### src/rtl/dso100_usb_pkg.sv
// Shared types and constants for the DSO100 USB VBUS power-fault monitor.
// Also provides the counter-width helper used by the monitor and its debouncer.
package dso100_usb_pkg;

  typedef enum logic [1:0] {
    ST_OK       = 2'd0,
    ST_FAULT    = 2'd1,
    ST_COOLDOWN = 2'd2,
    ST_LOCKOUT  = 2'd3
  } state_e;

  localparam int FAULT_CNT_W = 8;

  // Width of a counter that runs 0..n-1, never narrower than one bit.
  function automatic int cnt_w(input int n);
    return (n > 1) ? $clog2(n) : 1;
  endfunction

endpackage

### src/rtl/dso100_sync_debounce.sv
// Multi-stage synchronizer plus level debouncer for an asynchronous board input.
// A new level is accepted only after FILT_CYCLES consecutive cycles of disagreement.
module dso100_sync_debounce
  import dso100_usb_pkg::*;
#(
  parameter int   STAGES      = 2,
  parameter int   FILT_CYCLES = 1000,
  parameter logic RESET_VAL   = 1'b1
) (
  input  logic clk,
  input  logic rst_n,
  input  logic i_async,
  output logic o_level,
  output logic o_level_next
);

  localparam int               CNT_W    = cnt_w(FILT_CYCLES);
  localparam logic [CNT_W-1:0] CNT_LAST = CNT_W'(FILT_CYCLES - 1);

  logic [STAGES-1:0] r_sync;
  logic              r_level;
  logic [CNT_W-1:0]  r_filt_cnt;
  logic              w_mismatch;
  logic              w_flip;

  assign w_mismatch   = (r_sync[STAGES-1] != r_level);
  assign w_flip       = w_mismatch && (r_filt_cnt == CNT_LAST);
  // Exposed so a consumer can register its reaction on the same edge the level flips.
  assign o_level_next = r_level ^ w_flip;
  assign o_level      = r_level;

  // NOTE: sequential state uses non-blocking assignments so every flop samples pre-edge values.
  always_ff @(posedge clk or negedge rst_n) begin
    if (!rst_n) begin
      r_sync     <= {STAGES{RESET_VAL}};
      r_level    <= RESET_VAL;
      r_filt_cnt <= '0;
    end else begin
      r_sync  <= {r_sync[STAGES-2:0], i_async};
      r_level <= o_level_next;
      if (w_mismatch && !w_flip) r_filt_cnt <= r_filt_cnt + 1'b1;
      else                       r_filt_cnt <= '0;
    end
  end

endmodule

### src/rtl/dso100_usb_pwr_monitor.sv
// Turns the raw active-low OTG over-current input into a clean VBUS power-fault
// for the PS7 USB controller, with cooldown timing and retry-limited lockout.
module dso100_usb_pwr_monitor
  import dso100_usb_pkg::*;
#(
  parameter int FILT_CYCLES  = 1000,
  parameter int RETRY_CYCLES = 10000000,
  parameter int MAX_RETRIES  = 3
) (
  input  logic                   clk,
  input  logic                   rst_n,
  input  logic                   otg_vbusoc,
  input  logic                   clear_i,
  output logic                   pwrfault,
  output logic                   fault_irq,
  output logic                   lockout,
  output logic [FAULT_CNT_W-1:0] fault_count,
  output logic [1:0]             state
);

  localparam int               TMR_W    = cnt_w(RETRY_CYCLES);
  localparam int               RTY_W    = cnt_w(MAX_RETRIES);
  localparam logic [TMR_W-1:0] TMR_LAST = TMR_W'(RETRY_CYCLES - 1);
  localparam logic [RTY_W-1:0] RTY_LAST = RTY_W'(MAX_RETRIES - 1);

  state_e                 r_state, w_state_nxt;
  logic [TMR_W-1:0]       r_timer, w_timer_nxt;
  logic [RTY_W-1:0]       r_retry_cnt, w_retry_base, w_retry_nxt;
  logic [FAULT_CNT_W-1:0] r_fault_cnt, w_fault_base, w_fault_cnt_nxt;
  logic                   r_pwrfault, w_pwrfault_nxt;
  logic                   r_fault_irq, w_fault_irq_nxt;
  logic                   w_oc_db_next;
  logic                   w_fault;
  logic                   w_entry;

  dso100_sync_debounce #(
    .STAGES      (2),
    .FILT_CYCLES (FILT_CYCLES),
    .RESET_VAL   (1'b1)
  ) u_oc_filter (
    .clk          (clk),
    .rst_n        (rst_n),
    .i_async      (otg_vbusoc),
    .o_level      (),
    .o_level_next (w_oc_db_next)
  );

  assign w_fault = ~w_oc_db_next;

  // A software clear lands before a coincident fault entry counts itself.
  assign w_retry_base = clear_i ? '0 : r_retry_cnt;
  assign w_fault_base = clear_i ? '0 : r_fault_cnt;

  // NOTE: memories aside, every flop here has a defined reset value; the async reset clears them all.
  always_ff @(posedge clk or negedge rst_n) begin
    if (!rst_n) begin
      r_state     <= ST_OK;
      r_timer     <= '0;
      r_retry_cnt <= '0;
      r_fault_cnt <= '0;
      r_pwrfault  <= 1'b0;
      r_fault_irq <= 1'b0;
    end else begin
      r_state     <= w_state_nxt;
      r_timer     <= w_timer_nxt;
      r_retry_cnt <= w_retry_nxt;
      r_fault_cnt <= w_fault_cnt_nxt;
      r_pwrfault  <= w_pwrfault_nxt;
      r_fault_irq <= w_fault_irq_nxt;
    end
  end

  // NOTE: defaults at the top of each combinational block keep every path assigned, so no latches.
  always_comb begin
    w_state_nxt = r_state;
    w_timer_nxt = r_timer;
    w_entry     = 1'b0;
    case (r_state)
      ST_OK:       if (w_fault) w_entry = 1'b1;
      ST_FAULT: begin
        if (!w_fault) begin
          w_state_nxt = ST_COOLDOWN;
          w_timer_nxt = '0;
        end
      end
      ST_COOLDOWN: begin
        if (w_fault)                  w_entry     = 1'b1;
        else if (r_timer == TMR_LAST) w_state_nxt = ST_OK;
        else                          w_timer_nxt = r_timer + 1'b1;
      end
      ST_LOCKOUT: begin
        if (clear_i) begin
          w_state_nxt = ST_COOLDOWN;
          w_timer_nxt = '0;
        end
      end
      default:     w_state_nxt = ST_OK;
    endcase
    if (w_entry) w_state_nxt = (w_retry_base == RTY_LAST) ? ST_LOCKOUT : ST_FAULT;
  end

  // Retry count parks at MAX_RETRIES-1 in lockout; only a clear or reset lowers it.
  always_comb begin
    w_pwrfault_nxt  = (w_state_nxt != ST_OK);
    w_fault_irq_nxt = w_entry;
    w_retry_nxt     = w_retry_base;
    w_fault_cnt_nxt = w_fault_base;
    if (w_entry) begin
      if (w_retry_base != RTY_LAST) w_retry_nxt     = w_retry_base + 1'b1;
      if (w_fault_base != '1)       w_fault_cnt_nxt = w_fault_base + 1'b1;
    end
  end

  assign pwrfault    = r_pwrfault;
  assign fault_irq   = r_fault_irq;
  assign lockout     = (r_state == ST_LOCKOUT);
  assign fault_count = r_fault_cnt;
  assign state       = r_state;

endmodule

### config.mk
export PLATFORM = asap7
export DESIGN_NAME = dso100_usb_pwr_monitor
export DESIGN_NICKNAME = d
export VERILOG_FILES = /design/src/rtl/dso100_usb_pkg.sv /design/src/rtl/dso100_sync_debounce.sv /design/src/rtl/dso100_usb_pwr_monitor.sv
export SDC_FILE = /design/constraint.sdc
export NUM_CORES = 1
export LEC_CHECK = 0
export BUFFER_PORTS_ARGS = -buffer_cell BUFx2_ASAP7_75t_R
export CAP_MARGIN = 10
export CORE_MARGIN = 1
export CORE_UTILIZATION = 60
export CORNER = BC
export DETAILED_ROUTE_END_ITERATION = 12
export GPL_TIMING_DRIVEN = 1
export PLACE_DENSITY = 0.8
export SLEW_MARGIN = 25
export SYNTH_ARGS = -nofsm -noshare
export SYNTH_HDL_FRONTEND = slang
export SYNTH_HIERARCHICAL = 1
export SYNTH_MINIMUM_KEEP_SIZE = 0
export SYNTH_SLANG_ARGS = --single-unit
### constraint.sdc
# times in ps, capacitances in fF
create_clock -name clk -period 911 [get_ports clk]
set_input_delay 45.55 -clock clk [delete_from_list [all_inputs] [get_ports clk]]
set_output_delay 45.55 -clock clk [all_outputs]
set_load 2 [all_outputs]
Yosys cells after proc, flatten, opt, wreduce, memory -nomap -nowiden --
Index checks and enable logic that the tools add are counted.
Cells by class: $add $sub $neg 4, eq/ne operators 13, mux-type cells 21, bitwise logic cells 1, reductions and logical operators 8
Operator list (count):
- two-way mux 24 bit | 4
- case mux 24 bit (3 select lines) | 1
- adder 24 x 1 -> 24 bit (second input constant) | 1
- equality test 24 bit (second input constant) | 1
- two-way mux 8 bit | 3
- two-way mux 2 bit | 9
- adder 10 x 1 -> 10 bit (second input constant) | 1
- equality test 10 bit (second input constant) | 1
- two-way mux 10 bit | 1
- adder 8 x 1 -> 8 bit (second input constant) | 1
- inequality test 8 bit (second input constant) | 1
- equality test 2 bit (second input constant) | 3
- inequality test 2 bit (second input constant) | 3
- case mux 2 bit (3 select lines) | 1
- AND reduction 5 bit | 1
- inequality test 2 x 1 -> 1 bit (second input constant) | 2
- nonzero test 3 bit | 1
- adder 2 x 1 -> 2 bit (second input constant) | 1
- equality test 2 x 1 -> 1 bit (second input constant) | 1
- logical AND 1 bit | 2
- zero test 2 bit | 1
- two-way mux 1 bit | 2
- nonzero test 2 bit | 1
- OR reduction 2 bit | 1
- other kinds (3) | 3
Word-level totals: register bits after elaboration 51, input bits 4

Depth between registers and ports, before layout --
Gate-level depths: netlist of run 1.
word-level depth 7, depth in mapped cells 12

Hierarchy --
Netlist of run 1, hierarchy kept.
Modules (own cells, without submodules):
- dso100_usb_pwr_monitor | times used 1, cells an instance 235, area an instance 32.995 um^2, sequential area each 14.405 um^2
- dso100_sync_debounce | times used 1, cells an instance 57, area an instance 9.448 um^2, sequential area each 4.928 um^2

Worst setup path before layout of run 1 --
OpenSTA, ideal clock, no wires.
path kind flip-flop to flip-flop, from register u_oc_filter.r_filt_cnt[6], to register r_timer[15], setup time 14.6 ps, arrival 286.4 ps, data required time 896.4 ps, setup slack 610.0 ps, cell stages (with the launch flop) 12, buffers on the path 1, clock period less this slack 301.0 ps, path through DFFASRHQNx1 -> OR4x1 -> OR4x1 -> OA21x2 -> INVx1 -> NOR2x1 -> AO21x1 -> INVx1 -> BUFx2 -> OR4x2 -> OA21x2 -> OA21x2
On the way: word-level cells in the longest chain between the ends 5, elaborated cells between the ends (all ways) 6, classes of those cells 3 x eq/ne; 1 x bitwise; 2 x reduce/logical
Ends and longest elaborated chain:
- start, declared | line dso100_sync_debounce.sv:22 | logic [CNT_W-1:0] r_filt_cnt;
- start signal, assigned | line dso100_sync_debounce.sv:41 | if (w_mismatch && !w_flip) r_filt_cnt <= r_filt_cnt + 1'b1;
- equality test 10 bit * | line dso100_sync_debounce.sv:27 | assign w_flip = w_mismatch && (r_filt_cnt == CNT_LAST);
- logical AND 1 bit * | line dso100_sync_debounce.sv:27
- bitwise XOR 1 bit * | line dso100_sync_debounce.sv:29 | assign o_level_next = r_level ^ w_flip;
- net w_oc_db_next | line dso100_usb_pwr_monitor.sv:32 | logic w_oc_db_next;
- inequality test 2 x 1 -> 1 bit (no line)
- AND reduction 5 bit (no line) *
- end signal, assigned | line dso100_usb_pwr_monitor.sv:65 | r_timer <= w_timer_nxt;
- end, declared | line dso100_usb_pwr_monitor.sv:27 | logic [TMR_W-1:0] r_timer, w_timer_nxt;
Mark *: on every way through the listed nets, which the timed path passes. The rest lies on a longest branch. A chain may end at the register's enable or synchronous reset.

Worst setup path after layout of run 1 --
from register u_oc_filter.r_filt_cnt[5], to register r_timer[17]
Same word-level chain as after synthesis.

==> results_dict.tcl, run 1 <==
set metrics [dict create \
    crit_slowest_cell "DFFASRHQNx1" \
    grt_remaining_overflow 0 \
    nets 356 \
    power_uw 106 \
    syn-instance-count 292 \
    max_freq_ghz 2.63 \
    synth_flop_cell "DFFASRHQNx1" \
    yosysTopAreaCell "DFFASRHQNx1" \
    layout-drive-gt1-share_pct 22.4 \
    p_per_area_mw_per_mm2 2230 \
    finalHoldViolCount 0 \
    syn2layout_area_growth_pct 11.6 \
    cp_cell_sequence "OR4x1 -> OR4x1 -> OA21x2 -> INVx1 -> NOR2x1 -> AO21x1 -> INVx1 -> OR5x1 -> OR3x1 -> AND3x2" \
    total_leakage_power_uw 0.0237 \
    cts_setup_buffers 0 \
    multi_input_area_um2 20.4 \
    core-area_um2 67.8 \
    grt.total_usage_pct 7.83 \
    worstPathArrival_ps 412 \
    grt_max_degree 52 \
    hpwl_um 490 \
    yosysMostFrequentCell "DFFASRHQNx1" \
    syn_area_um2 42.4 \
    syn-mean-instance-area_um2 0.145 \
    worst_pin_slew_ps 179 \
    netlist_top_cells_area "DFFASRHQNx1 (46%), OAI21x1 (4.4%), OR4x1 (4.1%)" \
    fin_crit_sh_pct 41.8 \
    insertion_delay_ps 46 \
    antenna_cells 0 \
    ys_seq_area_share_pct 45.6 \
    status "finished clean" \
    async_flop_share_pct 100 \
    fin_tns_setup_ps 0 \
    initial_core_util_pct 62.6 \
    ir_worst_vdd_mv 0.695 \
    io_pins 17 \
    via_count 2919 \
    setup_viol 0 \
    max_cap_violations 0 \
    yosysWarnings 33 \
    worst-setup-path-type "register to register" \
    ys_ff_latch 51 \
    wl_per_cell_um 1.67 \
    wl_um 688 \
    postRouteAntennaNets 0 \
    ctsRootBufferMaster "BUFx2" \
    cts_tree "done" \
    num_rows 30 \
    numCtsBuffers 5 \
    ys_types 39 \
    final.min_clock_period_ps 381 \
    die_x_um 10.4 \
    cp_max_fo 16 \
    hp-class "primary input to register" \
    cts.clk_slew.worst_paths_ps 40 \
    end_kind "register" \
    cts.sinks 51 \
    slew_violations 0 \
    drcViolationCount 0 \
    synth.top_cell.area_share_pct 45.6 \
    die_y_um 10.4 \
    synthTopCellsByCount "DFFASRHQNx1 (51), INVx1 (35), NOR2x1 (17), OR4x1 (17)" \
    first_pass_iters 3 \
    worst_clock_skew_ps 6.35 \
    seqCellArea_um2 19.3 \
    gp_congestion 0.566 \
    clockBufferDepth 2 \
    n_fill_cell 362 \
    cts_max_level 2 \
    drtIter0Drc 89 \
    start_kind "register" \
    grt_pass1_wl_mm 1.14 \
    grt_pass1_vias 2541 \
    critPathMaxStageDelay_ps 68 \
    relSlewSlack_pct 44.0 \
    vias_per_cell 7.07 \
    rsz0062_at_grt "no" \
    design.die.area_um2 108 \
    portBuffers 16 \
    crit_required_ps 942 \
]
## critical path, delay by kind of cell, from the launching register on
kind	cells	cell delay, ps
buf+inv	2	75
flops	1	68
compound gates	2	65
simple gates	6	155
## final timing paths
check	slack [ps]	endpoint	start	cells past startpoint
min in group asynchronous	22	fault_count[7]	rst_n	1
setup / recovery	530	r_timer[17]	u_oc_filter/r_filt_cnt[5]	10
setup reg to reg	530	r_timer[17]	u_oc_filter/r_filt_cnt[5]	10
max in group asynchronous	814	u_oc_filter/r_sync[0]	rst_n	1
hold / removal	7	u_oc_filter/r_sync[0]	otg_vbusoc	2
hold reg to reg	33	u_oc_filter/r_sync[1]	u_oc_filter/r_sync[0]	1
## cell families after synthesis
| logic type | Yosys count | share of synthesized area, % |
|---|---|---|
| and+or+nand+nor | 120 | 27.3 |
| AOI/OAI and AO/OA | 66 | 18.9 |
| DFF | 51 | 45.6 |
| buffers and inverters | 48 | 6.22 |
| xor gates and xnor gates | 5 | 1.89 |
| other | 2 | 0.206 |
## per-stage QoR
stage               instance area [µm²]  std cells  hold WS (ps)  setup slack (ps)  util [%]
floorplan                          44.6        341          19.8               610         -
global placement                   46.4        404          32.1               550      68.4
detailed placement                 46.4        404          31.8               544      68.4
CTS                                47.4        413          6.53               535      69.8
global route                       47.4        413          4.33               521      69.8
finish                             47.4        413          6.52               530      69.8
## cell type report
| type | count | area share, % |
|---|---|---|
| clock buffer | 5 | 0.770 |
| clock inverter | 3 | 1.11 |
| inverter | 35 | 3.23 |
| multi-input combinational | 191 | 43.0 |
| sequential | 51 | 40.8 |
| tap | 60 | 3.69 |
| tie | 51 | 4.71 |
| timing repair buffer | 17 | 2.62 |
## timing repair
action                                 4_1_cts  5_1_grt
gates resized for setup                      0        0
endpoints found under the hold margin        1        0
hold buffers                                 1        0
## state kept, by name, indices dropped and copies added, names as in the netlist
| signal | count |
|---|---|
| pwrfault | 1 |
| r_retry_cnt | 2 |
| u_oc_filter/o_level | 1 |
| state | 2 |
| u_oc_filter/r_sync | 2 |
| u_oc_filter/r_filt_cnt | 10 |
| fault_irq | 1 |
| fault_count | 8 |
| r_timer | 24 |
## per-layer routing
metal | routed length, µm | vias to the layer above | GRT usage [%]
M4 | 63 | 17 | 2.11
M3 | 345 | 171 | 14.9
M7 | 0 | - | 0
M2 | 264 | 1624 | 19.5
M5 | 14 | 0 | 1.92
M1 | - | 1107 | -
M6 | 0 | 0 | 0
## layout by cell type (no fill, tap or decap), types with 2 or more instances in the layout
cell         count
AND4x1           6
OA211x2         12
AO21x1          10
OR3x1           16
OR5x1            6
INVx1           35
AND3x1          15
OAI22x1          4
NAND2x1         13
OR3x2            2
BUFx2           22
INVx5            2
AOI211x1         3
OR4x1           17
AOI21x1          3
OR3x4            2
NOR2x1          17
OA21x2          10
TIEHIx1         51
AND2x2          11
AND5x1           3
OR2x2            5
XOR2x2           3
DFFASRHQNx1     51
XNOR2x2          2
NOR3x1           4
OAI21x1         16
## report_power, final
group          internal, µW  switching (µW)
clock network          11.0            30.9
logic                  1.44            4.81
registers              56.7           0.863
total                  69.1            36.6
No activity file was read; power rests on OpenSTA's default activity.
==> run 2: changes to the inputs <==
clock period = 399 ps   (was 911 ps; I/O delays follow)
==> run 2 against run 1 <==
Fmax up 16%; wire length shrank 1.9%; critical endpoint is now r_timer[22]; die area did not move; non-clock buffer count increased by 4; flip-flop and latch count unchanged; critical path depth is the same; critical path type unchanged; combinational power up 140%; total power increased by 110%; clock power grew 90%; sequential power grew 130%; core utilization is 0.11 points lower; global-route usage is essentially flat.
==> results_dict.tcl, run 2 (synthesized netlist as in run 1, its figures left out) <==
set metrics [dict create \
    busiest_layer "M2" \
    hp-class "primary input to asynchronous set/reset pin" \
    largest_register "r_timer" \
    syn2layout_area_growth_pct 11.4 \
    cts_tree "done" \
    grt_remaining_overflow 0 \
    largest_reg_flops 24 \
    worst-setup-path-type "register to register" \
    ctsRootBufferMaster "BUFx2" \
    grt_max_degree 52 \
    fin_crit_sh_pct 82.2 \
    insertion_delay_ps 41 \
    grt.total_usage_pct 7.83 \
    worstPathArrival_ps 357 \
    hpwl_um 490 \
    total_leakage_power_uw 0.0238 \
    io_pins 17 \
    dpl.cell_count 405 \
    grt_pass1_vias 2562 \
    finalHoldViolCount 0 \
    wl_per_cell_um 1.62 \
    layout-drive-gt1-share_pct 23.0 \
    gr-usage-m4_pct 2.07 \
    vias_per_cell 7.00 \
    portBuffers 16 \
    antenna_cells 0 \
    nets 360 \
    p_per_area_mw_per_mm2 4770 \
    clockBufferDepth 2 \
    numCtsBuffers 5 \
    start_kind "register" \
    worst_clock_skew_ps 4.36 \
    via_count 2911 \
    postRouteAntennaNets 0 \
    relSlewSlack_pct 45.7 \
    instances_no_fill 416 \
    first_pass_iters 4 \
    worst_pin_slew_ps 174 \
    drtIter0Drc 69 \
    wl_um 675 \
    status "finished clean" \
    hold_ws_ps 2.68 \
    fin_tns_setup_ps 0 \
    layout_common_cells "DFFASRHQNx1 (51), TIEHIx1 (51), INVx1 (35)" \
    end_kind "register" \
    drcViolationCount 0 \
    crit_required_ps 428 \
    final.min_clock_period_ps 328 \
    reg2reg_slack_ps 71 \
    cts.clk_slew.worst_paths_ps 32 \
    setup_viol 0 \
    cts.sinks 51 \
    ir_worst_vdd_mv 1.53 \
    gp_congestion 0.575 \
    core-area_um2 67.8 \
    grt_pass1_wl_mm 1.14 \
    max_freq_ghz 3.05 \
    cp_max_fo 15 \
    cts_max_level 2 \
    grt_use_m2_pct 19.2 \
    initial_core_util_pct 62.6 \
    slew_violations 0 \
    n_fill_cell 345 \
    max_cap_violations 0 \
    cts_setup_buffers 0 \
    design.die.area_um2 108 \
    rsz0062_at_grt "no" \
    num_rows 30 \
    die_x_um 10.4 \
    die_y_um 10.4 \
    m3_usage_pct 15.3 \
]
## run 2: changes by cell type in the layout (fill, tap and decap cells not counted), sizes merged
cell,previous run,this run
INV,37,36
BUF,22,27
CKINVDC,1,0
## run 2: per-layer routing
layer / part of all wire [%] / wire length, µm
M3: 49 / 333
M5: 2.1 / 14
M6: 0 / 0
M4: 8.9 / 60
M7: 0 / 0
M2: 40 / 268
## run 2: area by class of cell
class | instances | area (µm²) | area share (%)
multi-input combinational | 191 | 20.4 | 43.1
tap | 60 | 1.75 | 3.70
clock buffer | 6 | 0.437 | 0.925
inverter | 35 | 1.53 | 3.24
timing repair buffer | 21 | 1.55 | 3.27
clock inverter | 1 | 0.0729 | 0.154
sequential | 51 | 19.3 | 40.9
tie | 51 | 2.23 | 4.72
## run 2: worst paths after layout
kind / start / to / depth (start not counted)
worst max register to register: u_oc_filter/r_filt_cnt[5] / r_timer[22] / 10
worst min-delay path: rst_n / fault_count[7] / 1
max in group asynchronous: rst_n / u_oc_filter/o_level / 1
worst max-delay path: u_oc_filter/r_filt_cnt[5] / r_timer[22] / 10
min in group clk: clear_i / fault_count[7] / 3
worst min register to register: u_oc_filter/r_sync[0] / u_oc_filter/r_sync[1] / 1
## run 2: critical path: stages (launching register included)
cell         delay (ps)
DFFASRHQNx1          65
OR4x1                42
OR4x1                28
OA21x2               19
INVx1                18
NOR2x1               11
AO21x1               19
BUFx3                23
NAND2x1              38
AND5x1               36
AO21x1               13
## run 2: where the power goes
group          internal (µW)  total (µW)  switching [µW]
clock network           21.8        79.3            57.5
logic                   3.78        14.9            11.1
registers                129         131            1.96
## run 2: stage by stage
stage	setup WS (ps)	power, µW	util [%]	instance area [µm²]
final	71.0	226	69.7	47.3
after global routing	61.3	234	69.7	47.3
after CTS	73.1	228	69.7	47.3
after detailed placement	79.6	149	68.6	46.5
after global placement	82.2	149	68.6	46.5
after floorplan	98.0	144	-	44.6
## run 2: timing repair
action	4_1_cts	5_1_grt
resized for setup	0	0
endpoints found under the hold margin	2	0
hold buffers	4	0
